File: src/rtl/led7seg_scan.sv
// -----------------------------------------------------------------------------
// led7seg_scan
//
// Multiplexed NDIG-digit hexadecimal 7-segment display driver. A value
// register holds one nibble per digit. A prescaler steps a digit index so
// that each digit is lit for PRESCALE clock cycles. The selected nibble is
// decoded onto a shared, active-high segment bus next to a one-hot digit
// enable. Leading zeros can optionally be blanked. A one-cycle frame strobe
// marks the start of every scan.
//
// Parameters
//   NDIG      number of digits, 1..8
//   PRESCALE  clock cycles each digit stays lit, >= 1
//
// Ports
//   clk       in   clock, rising edge
//   rst       in   synchronous, active-high reset
//   load      in   capture din into the value register
//   din       in   [4*NDIG] nibble i is digit i, digit 0 is rightmost
//   blank_lz  in   enable leading-zero blanking (sampled every cycle)
//   seg       out  [7] segments {A,B,C,D,E,F,G}, active-high, registered
//   an        out  [NDIG] one-hot digit enable, active-high, registered
//   frame     out  one-cycle pulse on the first output of each new scan
//   dp_in     in   [NDIG] per-digit decimal points     (LED7SEG_SCAN_DP_EN)
//   dp        out  decimal point of the lit digit       (LED7SEG_SCAN_DP_EN)
//
// Configuration
//   LED7SEG_SCAN_DP_EN  when defined, adds the decimal-point ports and logic.
//                       When undefined, neither port nor any dp logic exists.
// -----------------------------------------------------------------------------
module led7seg_scan #(
   parameter int NDIG     = 4,
   parameter int PRESCALE = 1000
) (
   input  logic              clk,
   input  logic              rst,
   input  logic              load,
   input  logic [4*NDIG-1:0] din,
   input  logic              blank_lz,
   output logic [6:0]        seg,
   output logic [NDIG-1:0]   an,
   output logic              frame
`ifdef LED7SEG_SCAN_DP_EN
   ,
   input  logic [NDIG-1:0]   dp_in,
   output logic              dp
`endif
);

   // Counter widths are kept at least one bit so NDIG=1 and PRESCALE=1
   // still produce legal vectors.
   localparam int IDX_W = (NDIG > 1) ? $clog2(NDIG) : 1;
   localparam int PRE_W = (PRESCALE > 1) ? $clog2(PRESCALE) : 1;

   localparam logic [IDX_W-1:0] IDX_LAST = IDX_W'(NDIG - 1);
   localparam logic [PRE_W-1:0] PRE_LAST = PRE_W'(PRESCALE - 1);
   localparam logic [IDX_W-1:0] IDX_ONE  = IDX_W'(1);
   localparam logic [PRE_W-1:0] PRE_ONE  = PRE_W'(1);

   // --------------------------------------------------------------------------
   // Hex to 7-segment decode, segments ordered {A,B,C,D,E,F,G}.
   // --------------------------------------------------------------------------
   function automatic logic [6:0] hex_to_seg(input logic [3:0] nib);
      logic [6:0] s;
      case (nib)
         4'h0:    s = 7'h7E;
         4'h1:    s = 7'h30;
         4'h2:    s = 7'h6D;
         4'h3:    s = 7'h79;
         4'h4:    s = 7'h33;
         4'h5:    s = 7'h5B;
         4'h6:    s = 7'h5F;
         4'h7:    s = 7'h70;
         4'h8:    s = 7'h7F;
         4'h9:    s = 7'h7B;
         4'hA:    s = 7'h77;
         4'hB:    s = 7'h1F;
         4'hC:    s = 7'h4E;
         4'hD:    s = 7'h3D;
         4'hE:    s = 7'h4F;
         default: s = 7'h47;
      endcase
      return s;
   endfunction

   // --------------------------------------------------------------------------
   // State
   // --------------------------------------------------------------------------
   logic [4*NDIG-1:0] val_q,   val_d;
   logic [PRE_W-1:0]  presc_q, presc_d;
   logic [IDX_W-1:0]  idx_q,   idx_d;
   logic              wrap_q,  wrap_d;   // this edge wrapped idx back to 0
   logic [6:0]        seg_q,   seg_d;
   logic [NDIG-1:0]   an_q,    an_d;
   logic              frame_q, frame_d;
`ifdef LED7SEG_SCAN_DP_EN
   logic              dp_q,    dp_d;
`endif

   // Combinational helpers
   logic              presc_tick;        // prescaler at its terminal count
   logic [NDIG-1:0]   upper_zero;        // nibbles NDIG-1..i are all zero
   logic [3:0]        cur_nib;           // nibble of the selected digit
   logic              cur_upper_zero;    // upper_zero of the selected digit
   logic              cur_blank;         // selected digit is blanked

   // --------------------------------------------------------------------------
   // Value register, prescaler and digit index next-state.
   // A load never touches the scan position, so a load and a wrap on the
   // same edge both take effect.
   // --------------------------------------------------------------------------
   always_comb begin : scan_next
      val_d      = load ? din : val_q;

      presc_tick = (presc_q == PRE_LAST);
      wrap_d     = presc_tick && (idx_q == IDX_LAST);

      presc_d    = presc_tick ? '0 : presc_q + PRE_ONE;

      if (!presc_tick) begin
         idx_d = idx_q;
      end else if (wrap_d) begin
         idx_d = '0;
      end else begin
         idx_d = idx_q + IDX_ONE;
      end
   end

   // --------------------------------------------------------------------------
   // Leading-zero map: walk from the most significant nibble downwards and
   // record, for every position, whether everything above and including it
   // is zero.
   // --------------------------------------------------------------------------
   always_comb begin : lz_map
      logic all_zero;
      // NOTE: blocking assignments in combinational logic let all_zero act
      // as a running value through the loop; every output gets a default
      // first so no latch can be inferred.
      upper_zero = '0;
      all_zero   = 1'b1;
      for (int i = NDIG - 1; i >= 0; i--) begin
         all_zero      = all_zero && (val_q[4*i +: 4] == 4'h0);
         upper_zero[i] = all_zero;
      end
   end

   // --------------------------------------------------------------------------
   // Digit selection. A compare loop is used instead of a variable part-select
   // so that index values above NDIG-1 (non power-of-two NDIG) select nothing
   // rather than reading past the vector.
   // --------------------------------------------------------------------------
   always_comb begin : digit_select
      cur_nib        = 4'h0;
      cur_upper_zero = 1'b0;
      an_d           = '0;
      for (int i = 0; i < NDIG; i++) begin
         if (idx_q == IDX_W'(i)) begin
            cur_nib        = val_q[4*i +: 4];
            cur_upper_zero = upper_zero[i];
            an_d[i]        = 1'b1;
         end
      end
   end

   // --------------------------------------------------------------------------
   // Output next-state. Digit 0 is never blanked so a zero value still shows
   // a single '0'. The digit enable stays on for a blanked digit; only its
   // segments are dark.
   // --------------------------------------------------------------------------
   always_comb begin : output_next
      cur_blank = blank_lz && (idx_q != '0) && cur_upper_zero;
      seg_d     = cur_blank ? 7'h00 : hex_to_seg(cur_nib);
      // frame is delayed one edge behind the wrap so it lines up with the
      // first output of digit 0.
      frame_d   = wrap_q;
   end

`ifdef LED7SEG_SCAN_DP_EN
   always_comb begin : dp_next
      dp_d = 1'b0;
      for (int i = 0; i < NDIG; i++) begin
         if (idx_q == IDX_W'(i)) begin
            dp_d = dp_in[i];
         end
      end
      if (cur_blank) begin
         dp_d = 1'b0;
      end
   end
`endif

   // --------------------------------------------------------------------------
   // Registers. Reset is synchronous and wins over load.
   // --------------------------------------------------------------------------
   always_ff @(posedge clk) begin : regs
      // NOTE: sequential state uses non-blocking assignments so every
      // register samples pre-edge values regardless of statement order.
      if (rst) begin
         val_q   <= '0;
         presc_q <= '0;
         idx_q   <= '0;
         wrap_q  <= 1'b0;
         seg_q   <= 7'h00;
         an_q    <= '0;
         frame_q <= 1'b0;
      end else begin
         val_q   <= val_d;
         presc_q <= presc_d;
         idx_q   <= idx_d;
         wrap_q  <= wrap_d;
         seg_q   <= seg_d;
         an_q    <= an_d;
         frame_q <= frame_d;
      end
   end

`ifdef LED7SEG_SCAN_DP_EN
   always_ff @(posedge clk) begin : dp_reg
      if (rst) begin
         dp_q <= 1'b0;
      end else begin
         dp_q <= dp_d;
      end
   end

   assign dp = dp_q;
`endif

   assign seg   = seg_q;
   assign an    = an_q;
   assign frame = frame_q;

endmodule

File: config.mk
export PLATFORM = ihp-sg13g2
export DESIGN_NAME = led7seg_scan
export DESIGN_NICKNAME = d
export VERILOG_FILES = /design/src/rtl/led7seg_scan.sv
export SDC_FILE = /design/constraint.sdc
export NUM_CORES = 1
export LEC_CHECK = 0
export BUFFER_PORTS_ARGS = -buffer_cell sg13g2_buf_2
export CAP_MARGIN = 25
export CELL_PAD_IN_SITES_DETAIL_PLACEMENT = 1
export CELL_PAD_IN_SITES_GLOBAL_PLACEMENT = 2
export CORE_MARGIN = 20
export CORE_UTILIZATION = 38
export DETAILED_ROUTE_END_ITERATION = 10
export GPL_TIMING_DRIVEN = 0
export PLACE_DENSITY = 0.81
export SYNTH_ARGS = -nofsm -noshare
export SYNTH_HDL_FRONTEND = slang
export SYNTH_SLANG_ARGS = --single-unit
File: constraint.sdc
create_clock -name clk -period 1.6 [get_ports clk]
set_clock_uncertainty 0.2 [all_clocks]
set_input_delay 0.32 -clock clk [delete_from_list [all_inputs] [get_ports clk]]
set_output_delay 0.32 -clock clk [all_outputs]
set_load 0.01 [all_outputs]
==> results of run 1 <==
==> cells in the mapped netlist, drive strengths merged <==
| library cell | number |
|---|---|
| a21oi | 20 |
| a221oi | 1 |
| and2 | 3 |
| and3 | 1 |
| buf | 12 |
| dfrbpq | 41 |
| inv | 4 |
| mux2 | 2 |
| mux4 | 4 |
| nand2 | 28 |
| nand2b | 18 |
| nand3 | 3 |
| nand4 | 1 |
| nor2 | 19 |
| nor2b | 2 |
| nor3 | 11 |
| nor4 | 5 |
| o21ai | 4 |
| or2 | 2 |
| tiehi | 1 |
| xnor2 | 7 |
| xor2 | 5 |
==> worst register-to-register path: stages, from the launching register on <==
cell      delay (ns)
dfrbpq_1        0.20
buf_2           0.09
buf_2           0.13
mux4_1          0.12
buf_4           0.09
buf_1           0.15
xnor2_1         0.13
nor3_1          0.07
nor4_1          0.15
==> power breakdown <==
part           total (mW)  internal (mW)  switching (mW)
Clock               0.458          0.220           0.238
Sequential           1.44           1.43          0.0164
Combinational       0.135         0.0636          0.0718
==> repair_timing <==
item,4_1_cts,5_1_grt
endpoints found under the setup margin,0,3
gates resized for setup,0,1
hold endpoints to repair,0,0
==> cell families after synthesis <==
group | after synthesis | share of synthesized area (%)
simple gates | 93 | 22.1
flops | 41 | 56.1
compound gates | 25 | 6.49
buf+inv | 16 | 4.97
xor+xnor | 12 | 4.87
mux | 6 | 5.27
other cells | 1 | 0.203
==> metrics by stage <==
step | hold slack (ns) | std cells | area [µm²] | setup slack [ns]
floorplan | 0.0464 | 234 | 3870 | 0.382
global route | 0.0240 | 290 | 4390 | 0.0109
finish | 0.0364 | 290 | 4390 | 0.120
CTS | 0.0248 | 290 | 4380 | 0.0384
global placement | 0.0505 | 264 | 4140 | 0.288
detailed placement | 0.0550 | 274 | 4210 | 0.0587
==> sequential cells by signal, summed over array words and instances, names as in the netlist <==
name     count
presc_q     10
an           4
idx_q        2
seg          7
val_q       16
frame_d      1
frame        1
==> cell type report <==
type,instances,area (µm²),share of cell area [%]
clock buffers,9,131,2.98
clock inverters,7,38.1,0.869
tie cells,41,298,6.79
plain buffers,12,151,3.43
multi-input cells,136,1390,31.6
flip-flops and latches,41,2010,45.8
inverters,4,27.2,0.621
repair buffers,40,347,7.90
==> worst min-delay path by stage <==
stage                       end                from  slack, ns
6_report       an[0]$_SDFF_PP0_                 rst       0.04
5_1_grt        an[0]$_SDFF_PP0_                 rst       0.02
4_1_cts        an[0]$_SDFF_PP0_                 rst       0.02
3_5_place_dp   frame$_SDFF_PP0_  frame_d$_SDFF_PP0_       0.05
3_3_place_gp   frame$_SDFF_PP0_  frame_d$_SDFF_PP0_       0.05
2_1_floorplan  frame$_SDFF_PP0_  frame_d$_SDFF_PP0_       0.05
==> placed cells by master (no fill, tap or decap), drive strengths merged, types with 2 or more instances in the layout <==
master,count
o21ai,4
a21oi,20
nor2,19
xor2,5
or2,2
tiehi,41
mux4,4
inv,11
mux2,2
buf,61
nand2,28
nor4,5
xnor2,7
dfrbpq,41
nor3,11
and2,3
nand2b,18
nand3,3
nor2b,2
==> routing by layer <==
metal | wire, µm | vias up | global-route usage, %
Metal5 | 0 | - | 0
Metal4 | 46 | 0 | 0
Metal3 | 2770 | 6 | 7.76
Metal2 | 3380 | 626 | 12.0
Metal1 | - | 832 | -
==> results.yml, run 1 <==
job:
  drv_cap: 0
synth:
  syn_inst: 194
  postSynthRegisterBits: 41
  syn_area_per_cell_um2: 18.5
  yosys_warnings: 1
  synthesis.area_um2: 3580
  synth_seq_area_share_pct: 56.1
  yosysTopAreaCellShare_pct: 56.1
  synth_area_leaders: "dfrbpq_1, nand2_1, a21oi_1, nand2b_1, mux4_1"
  synth_cell_types: 29
  yosysTopAreaCell: "dfrbpq_1"
cells_and_area:
  drive_gt1_share_pct: 16.6
  antenna_cells: 0
  final_nets: 305
  area_growth_pct: 22.5
  final_util_pct: 50.1
  fill_cells: 604
clock_network:
  post-cts-setup-buffers: 0
  root_buffer: "buf_4"
  cts_tree: "built"
  cts_hold_buf: 0
  htree_num_levels: 3
  numCtsBuffers: 9
  clkTransAtPathRegs_ns: 0.04
  clkSinkCount: 41
  clk_latency_ns: 0.23
  cts_max_path_buffers: 2
worst_setup_path:
  end_kind: "flip-flop"
  worstSetupEndpoint: "seg[6]$_SDFF_PP0_"
  path_max_fanout: 8
  critical_path_class: "flip-flop to flip-flop"
  cp_slowest_cell: "dfrbpq_1"
  r2r_end: "seg[6]$_SDFF_PP0_"
  reg2reg_depth: 8
  crit_required_ns: 1.48
  cp_num_buf_inv: 4
  r2r_slack_ns: 0.12
  reg2reg_from: "idx_q[0]$_SDFFE_PP0P_"
  startpoint: "idx_q[0]$_SDFFE_PP0P_"
  path_depth: 8
  critPathMaxStageDelay_ns: 0.20
  arrival_ns: 1.36
  startpoint_type: "flip-flop"
  cp_common_cell: "buf_2"
  crit_family: "buffers and inverters"
  crit_chain: "buf_2 > buf_2 > mux4_1 > buf_4 > buf_1 > xnor2_1 > nor3_1 > nor4_1"
drt:
  via_per_inst: 5.05
  vias: 1464
  routed_wl_um: 6190
  drtPass1Iterations: 4
  drt.antenna.violating_nets: 0
  wl_per_cell_um: 21.3
  drc_errors: 0
  first_iter_violations: 70
sta:
  tns_ns: 0
  fin_crit_ns: 1.48
  clock.fmax_mhz: 676
  slew_headroom_pct: 90.4
  period_share_pct: 92.5
  rsz0062_at_grt: "false"
  slew_violations: 0
  tightest_slew_ns: 0.241
  hold_viol: 0
  drv_fanout: 0
  finalSetupViolCount: 0
placement:
  gp_congestion: 0.497
  dp_hpwl_um: 4880
  io_buffers: 30
global_route:
  antenna_found_initial: 0
  grt_pass1_vias: 1636
  overflow: 0
  grt_pass1_wl_um: 9900
  grt_use_total_pct: 4.81
  grt_max_degree: 9
worst_hold_path:
  hold_path.class: "input port to flip-flop"
  holdPathStages: 2
die:
  fp-row-count: 24
  tapCellCount: 0
  die_w_um: 137
  die-area_um2: 18800
  ios: 32
  die_y_um: 137
  start_util_pct: 40.9
  core_area_um2: 8750
outcome:
  status: "completed"
power_and_ir_drop:
  power_leakage_nw: 264
  finalPower_mw: 2.04
  power_per_cell_area_nw_per_um2: 465
  ir_drop_uv: 2410
Power figures use the tool's default switching activity.
==> run 2: changes to the inputs <==
--- a/config.mk
+++ b/config.mk
@@ -12,6 +12,7 @@
 export CORE_MARGIN = 20
-export CORE_UTILIZATION = 38
+export CORE_UTILIZATION = 35
 export DETAILED_ROUTE_END_ITERATION = 10
 export GPL_TIMING_DRIVEN = 0
-export PLACE_DENSITY = 0.81
+export PLACE_DENSITY = 0.78
+export SKIP_LAST_GASP = 1
 export SYNTH_ARGS = -nofsm -noshare
==> constraint.sdc (replaced) <==
create_clock -name clk -period 1.32 [get_ports clk]
set_clock_uncertainty 0.2 [all_clocks]
set_input_delay 0.264 -clock clk [delete_from_list [all_inputs] [get_ports clk]]
set_output_delay 0.264 -clock clk [all_outputs]
set_load 0.05 [all_outputs]
==> run 2 against run 1 <==
Count of clock-buffer cells in the layout stayed put; worst hold slack worse by 0.028 ns; largest power group unchanged; critical endpoint is now seg[3]$_SDFF_PP0_; fmax is 14% higher; highest routed layer unchanged; die area is 6.0% higher; clock power is 21% higher; critical path depth is 2 lower; worst setup slack worse by 0.10 ns; largest cell class unchanged; total power is 24% higher.
==> results.yml, run 2 (synthesis gave the netlist of run 1 again) <==
outcome:
  status: "completed"
drt:
  via_per_inst: 4.98
  first_iter_violations: 81
  vias: 1499
  wl_per_cell_um: 21.2
  drt.antenna.violating_nets: 0
  routed_wl_um: 6380
  drc_errors: 0
  drtPass1Iterations: 3
worst_setup_path:
  r2r_end: "seg[3]$_SDFF_PP0_"
  crit_required_ns: 1.23
  arrival_ns: 1.21
  path_max_fanout: 8
  startpoint: "idx_q[1]$_SDFFE_PP0P_"
  reg2reg_from: "idx_q[1]$_SDFFE_PP0P_"
  reg2reg_depth: 6
  critical_path_class: "flip-flop to flip-flop"
  startpoint_type: "flip-flop"
  end_kind: "flip-flop"
  r2r_slack_ns: 0.02
sta:
  slew_violations: 0
  drv_fanout: 0
  tightest_slew_ns: 0.190
  tns_ns: 0
  rsz0062_at_grt: "true"
  period_share_pct: 98.7
  finalSetupViolCount: 0
  fin_crit_ns: 1.30
  hold_viol: 0
  slew_headroom_pct: 92.4
  clock.fmax_mhz: 768
power_and_ir_drop:
  p_sw_share_pct: 17.0
  combPwrFrac_pct: 8.5
  clkPwrFrac_pct: 22.0
  p_int_mw: 2.09
  p_sw_mw: 0.429
  power_per_cell_area_nw_per_um2: 543
  p_seq_share_pct: 69.5
  ir_drop_uv: 5500
  power_leakage_nw: 325
placement:
  gp_congestion: 0.492
  placed_cell_area_um2: 4210
  dp_hpwl_um: 4790
  io_buffers: 30
  dp.cells: 274
worst_hold_path:
  hold_path.class: "input port to flip-flop"
  holdPathStages: 3
  hold_end: "val_q[3]$_SDFFE_PP0P_"
  worstHoldStart: "din[3]"
clock_network:
  clkSinkCount: 41
  htree_num_levels: 3
  clkTransAtPathRegs_ns: 0.04
  cts_tree: "built"
  clk_latency_ns: 0.23
  cts_max_path_buffers: 2
  root_buffer: "buf_4"
  numCtsBuffers: 9
global_route:
  grt_use_total_pct: 4.65
  grt_max_degree: 9
  overflow: 0
  grt_pass1_wl_um: 9990
  grt_pass1_vias: 1613
  antenna_found_initial: 0
cells_and_area:
  instances_no_fill: 301
  multi_input_area_um2: 1440
  layout_common_cells: "tiehi, dfrbpq_1, buf_2, nand2_1"
  final_area_um2: 4640
  largest_reg_flops: 16
  mostFrequentLayoutCell: "tiehi"
  final_nets: 316
  top_register: "val_q"
  antenna_cells: 0
  fill_cells: 677
  drive_gt1_share_pct: 20.3
  final_util_pct: 46.9
  area.sequential_um2: 2010
  area_growth_pct: 29.7
die:
  die_w_um: 141
  core_area_um2: 9910
  ios: 32
  fp-row-count: 26
  die-area_um2: 19900
  start_util_pct: 36.1
  tapCellCount: 0
  die_y_um: 141
job:
  drv_cap: 0
[run 2: worst max-delay path, cell delays in order (launching register included)]
cell      delay [ns]
dfrbpq_2        0.20
buf_16          0.08
mux4_1          0.28
buf_8           0.12
xnor2_1         0.10
nor3_2          0.14
nor3_2          0.06
[run 2: timing repair]
| action | 4_1_cts | 5_1_grt |
|---|---|---|
| resized for setup | 12 | 11 |
| hold endpoints to repair | 3 | 3 |
| setup buffers | 2 | 7 |
| endpoints found under the setup margin | 9 | 14 |
| pin swaps | 3 | 8 |
| hold buffers | 3 | 3 |
[run 2: stage by stage]
step           setup WS [ns]  hold slack [ns]  power [mW]
3_5_place_dp          -0.201           0.0511        1.97
2_1_floorplan          0.102           0.0464        1.90
3_3_place_gp         0.00831           0.0515        1.96
5_1_grt              -0.0291          0.00276        2.62
4_1_cts             -0.00865         0.000617        2.54
6_report              0.0177          0.00878        2.52
[run 2: power groups by stage]
stage | logic, mW | registers [mW] | clock network (mW)
after floorplan | 0.0989 | 1.80 | 0
after global placement | 0.185 | 1.77 | 0
after detailed placement | 0.194 | 1.77 | 0
after CTS | 0.206 | 1.75 | 0.584
after global routing | 0.237 | 1.75 | 0.633
final | 0.215 | 1.75 | 0.554
[run 2: layout make-up]
type / count / share of cell area [%]
multi-input cells: 136 / 31.0
flip-flops and latches: 41 / 43.4
inverters: 4 / 0.625
plain buffers: 8 / 2.42
repair buffers: 55 / 12.5
clock buffers: 9 / 2.81
clock inverters: 7 / 0.821
tie cells: 41 / 6.41
[run 2: per-layer routing]
metal   track usage [%]  up-vias  part of all wire (%)  wire, µm
Metal1                -      852                     -         -
Metal2             12.3      641                    58      3690
Metal3             6.98        6                    42      2680
Metal4                0        0                  0.19        12
Metal5                0        -                     0         0
[run 2: worst max-delay path by stage]
stage | to | slack (ns) | cells after the start
after floorplan | seg[3]$_SDFF_PP0_ | 0.10 | 7
after global placement | seg[5]$_SDFF_PP0_ | 0.008 | 6
after detailed placement | seg[3]$_SDFF_PP0_ | -0.20 | 9
after CTS | seg[3]$_SDFF_PP0_ | -0.009 | 9
after global routing | seg[3]$_SDFF_PP0_ | -0.03 | 8
final | seg[3]$_SDFF_PP0_ | 0.02 | 6
==> run 3: changes to the inputs <==
- CAP_MARGIN: 25 -> 20
- RECOVER_POWER: default -> 100
==> run 3 against run 2 <==
Count of clock-buffer cells in the layout did not move; sequential share of layout area about the same; largest cell class unchanged; register-to-register slack about the same; combinational power barely moved; fmax about the same; worst setup slack about the same; utilization about the same; critical path depth unchanged.
==> results.yml, run 3 (synthesis gave the netlist of run 1 again) <==
sta:
  clock.fmax_mhz: 768
  fin_crit_ns: 1.30
  tightest_slew_ns: 0.189
  rsz0062_at_grt: "true"
  slew_violations: 0
  period_share_pct: 98.7
  finalSetupViolCount: 0
  slew_headroom_pct: 92.5
  hold_viol: 0
  drv_fanout: 0
drt:
  wl_per_cell_um: 21.2
  drtPass1Iterations: 3
  drt.antenna.violating_nets: 0
  drc_errors: 0
  via_per_inst: 4.98
  routed_wl_um: 6400
  vias: 1500
  first_iter_violations: 75
die:
  core_area_um2: 9910
  tapCellCount: 0
  fp-row-count: 26
  die_y_um: 141
  ios: 32
  die-area_um2: 19900
  start_util_pct: 36.1
  die_w_um: 141
global_route:
  grt_pass1_wl_um: 9990
  grt_max_degree: 9
  overflow: 0
  grt_use_total_pct: 4.65
  grt_pass1_vias: 1613
  antenna_found_initial: 0
cells_and_area:
  top_register: "val_q"
  final_area_um2: 4640
  instances_no_fill: 301
  final_nets: 316
  layout_common_cells: "tiehi, dfrbpq_1, buf_2, nand2_1, buf_1"
  antenna_cells: 0
  largest_reg_flops: 16
  mostFrequentLayoutCell: "tiehi"
  drive_gt1_share_pct: 19.9
  area_growth_pct: 29.7
  fill_cells: 677
power_and_ir_drop:
  combPwrFrac_pct: 8.5
  p_seq_share_pct: 69.5
  power_leakage_nw: 325
  clkPwrFrac_pct: 22.0
  p_int_mw: 2.09
  ir_drop_uv: 5500
  p_sw_mw: 0.428
  p_sw_share_pct: 17.0
  power_per_cell_area_nw_per_um2: 543
  finalPower_mw: 2.52
worst_setup_path:
  startpoint_type: "flip-flop"
  cp_slowest_cell: "mux4_1"
  path_max_fanout: 8
  crit_chain: "buf_16 > mux4_1 > buf_8 > xnor2_1 > nor3_2 > nor3_2"
  critical_path_class: "flip-flop to flip-flop"
  arrival_ns: 1.21
  reg2reg_from: "idx_q[1]$_SDFFE_PP0P_"
  cp_common_cell: "nor3_2"
  end_kind: "flip-flop"
  critPathMaxStageDelay_ns: 0.28
  crit_required_ns: 1.23
  startpoint: "idx_q[1]$_SDFFE_PP0P_"
placement:
  gp_congestion: 0.492
  dp.cells: 274
  placed_cell_area_um2: 4210
  io_buffers: 30
  dp_hpwl_um: 4790
clock_network:
  cts_max_path_buffers: 2
  cts_tree: "built"
  numCtsBuffers: 9
  clkSinkCount: 41
  clk_latency_ns: 0.23
  htree_num_levels: 3
  clkTransAtPathRegs_ns: 0.04
  root_buffer: "buf_4"
outcome:
  status: "completed"
worst_hold_path:
  worstHoldStart: "din[3]"
  hold_path.class: "input port to flip-flop"
job:
  drv_cap: 0
-- run 3: cell count changes in the layout (fill, tap and decap cells not counted) --
cell and delta:
buf_2 -1, buf_1 +1
-- run 3: worst max-delay path, delay by kind of cell, from the launching register on --
kind | cells | cell delay [ns]
muxes | 1 | 0.28
DFF | 1 | 0.20
buffers and inverters | 2 | 0.20
and+or+nand+nor | 2 | 0.20
xor gates and xnor gates | 1 | 0.10
-- run 3: layer usage --
layer,GRT usage (%),vias up,wire (µm)
Metal5,0,-,0
Metal4,0,0,29
Metal3,6.98,4,2690
Metal2,12.3,643,3680
Metal1,-,853,-
-- run 3: path summary, 6_finish.rpt --
kind                                         endpoint  slack [ns]  cells after the start
worst min register to register       frame$_SDFF_PP0_        0.06                      1
worst max-delay path                seg[3]$_SDFF_PP0_        0.02                      6
worst max register to register      seg[3]$_SDFF_PP0_        0.02                      6
worst min-delay path            val_q[3]$_SDFFE_PP0P_       0.009                      3
-- run 3: per-stage QoR --
stage                     setup TNS [ns]  hold WS (ns)  utilization (%)  setup slack [ns]
after detailed placement           -1.48        0.0511             42.5            -0.201
after global placement                 0        0.0515             41.8           0.00831
after CTS                       -0.00865      0.000617             45.6          -0.00865
final                                  0       0.00875             46.8            0.0177
after global routing             -0.0647       0.00276             46.8           -0.0291
after floorplan                        0        0.0464                -             0.102
-- run 3: power groups by stage --
| stage | clock network [mW] | registers [mW] | logic, mW |
|---|---|---|---|
| after global placement | 0 | 1.77 | 0.185 |
| after CTS | 0.584 | 1.75 | 0.206 |
| final | 0.554 | 1.75 | 0.215 |
| after global routing | 0.633 | 1.75 | 0.236 |
| after detailed placement | 0 | 1.77 | 0.194 |
| after floorplan | 0 | 1.80 | 0.0989 |
-- run 3: final cells by class --
type | instances | area (µm²) | share of cell area, %
Clock inverter | 7 | 38.1 | 0.821
Tie cell | 41 | 298 | 6.41
Sequential cell | 41 | 2010 | 43.4
Buffer | 8 | 112 | 2.42
Multi-Input combinational cell | 136 | 1440 | 31.0
Clock buffer | 9 | 131 | 2.81
Inverter | 4 | 29.0 | 0.625
Timing Repair Buffer | 55 | 579 | 12.5
-- run 3: repair_timing --
| item | CTS | global route |
|---|---|---|
| setup endpoints to repair | 9 | 14 |
| pin swaps | 3 | 8 |
| resized for setup | 12 | 11 |
| hold buffers | 3 | 3 |
| endpoints found under the hold margin | 3 | 3 |
| setup buffers | 2 | 7 |
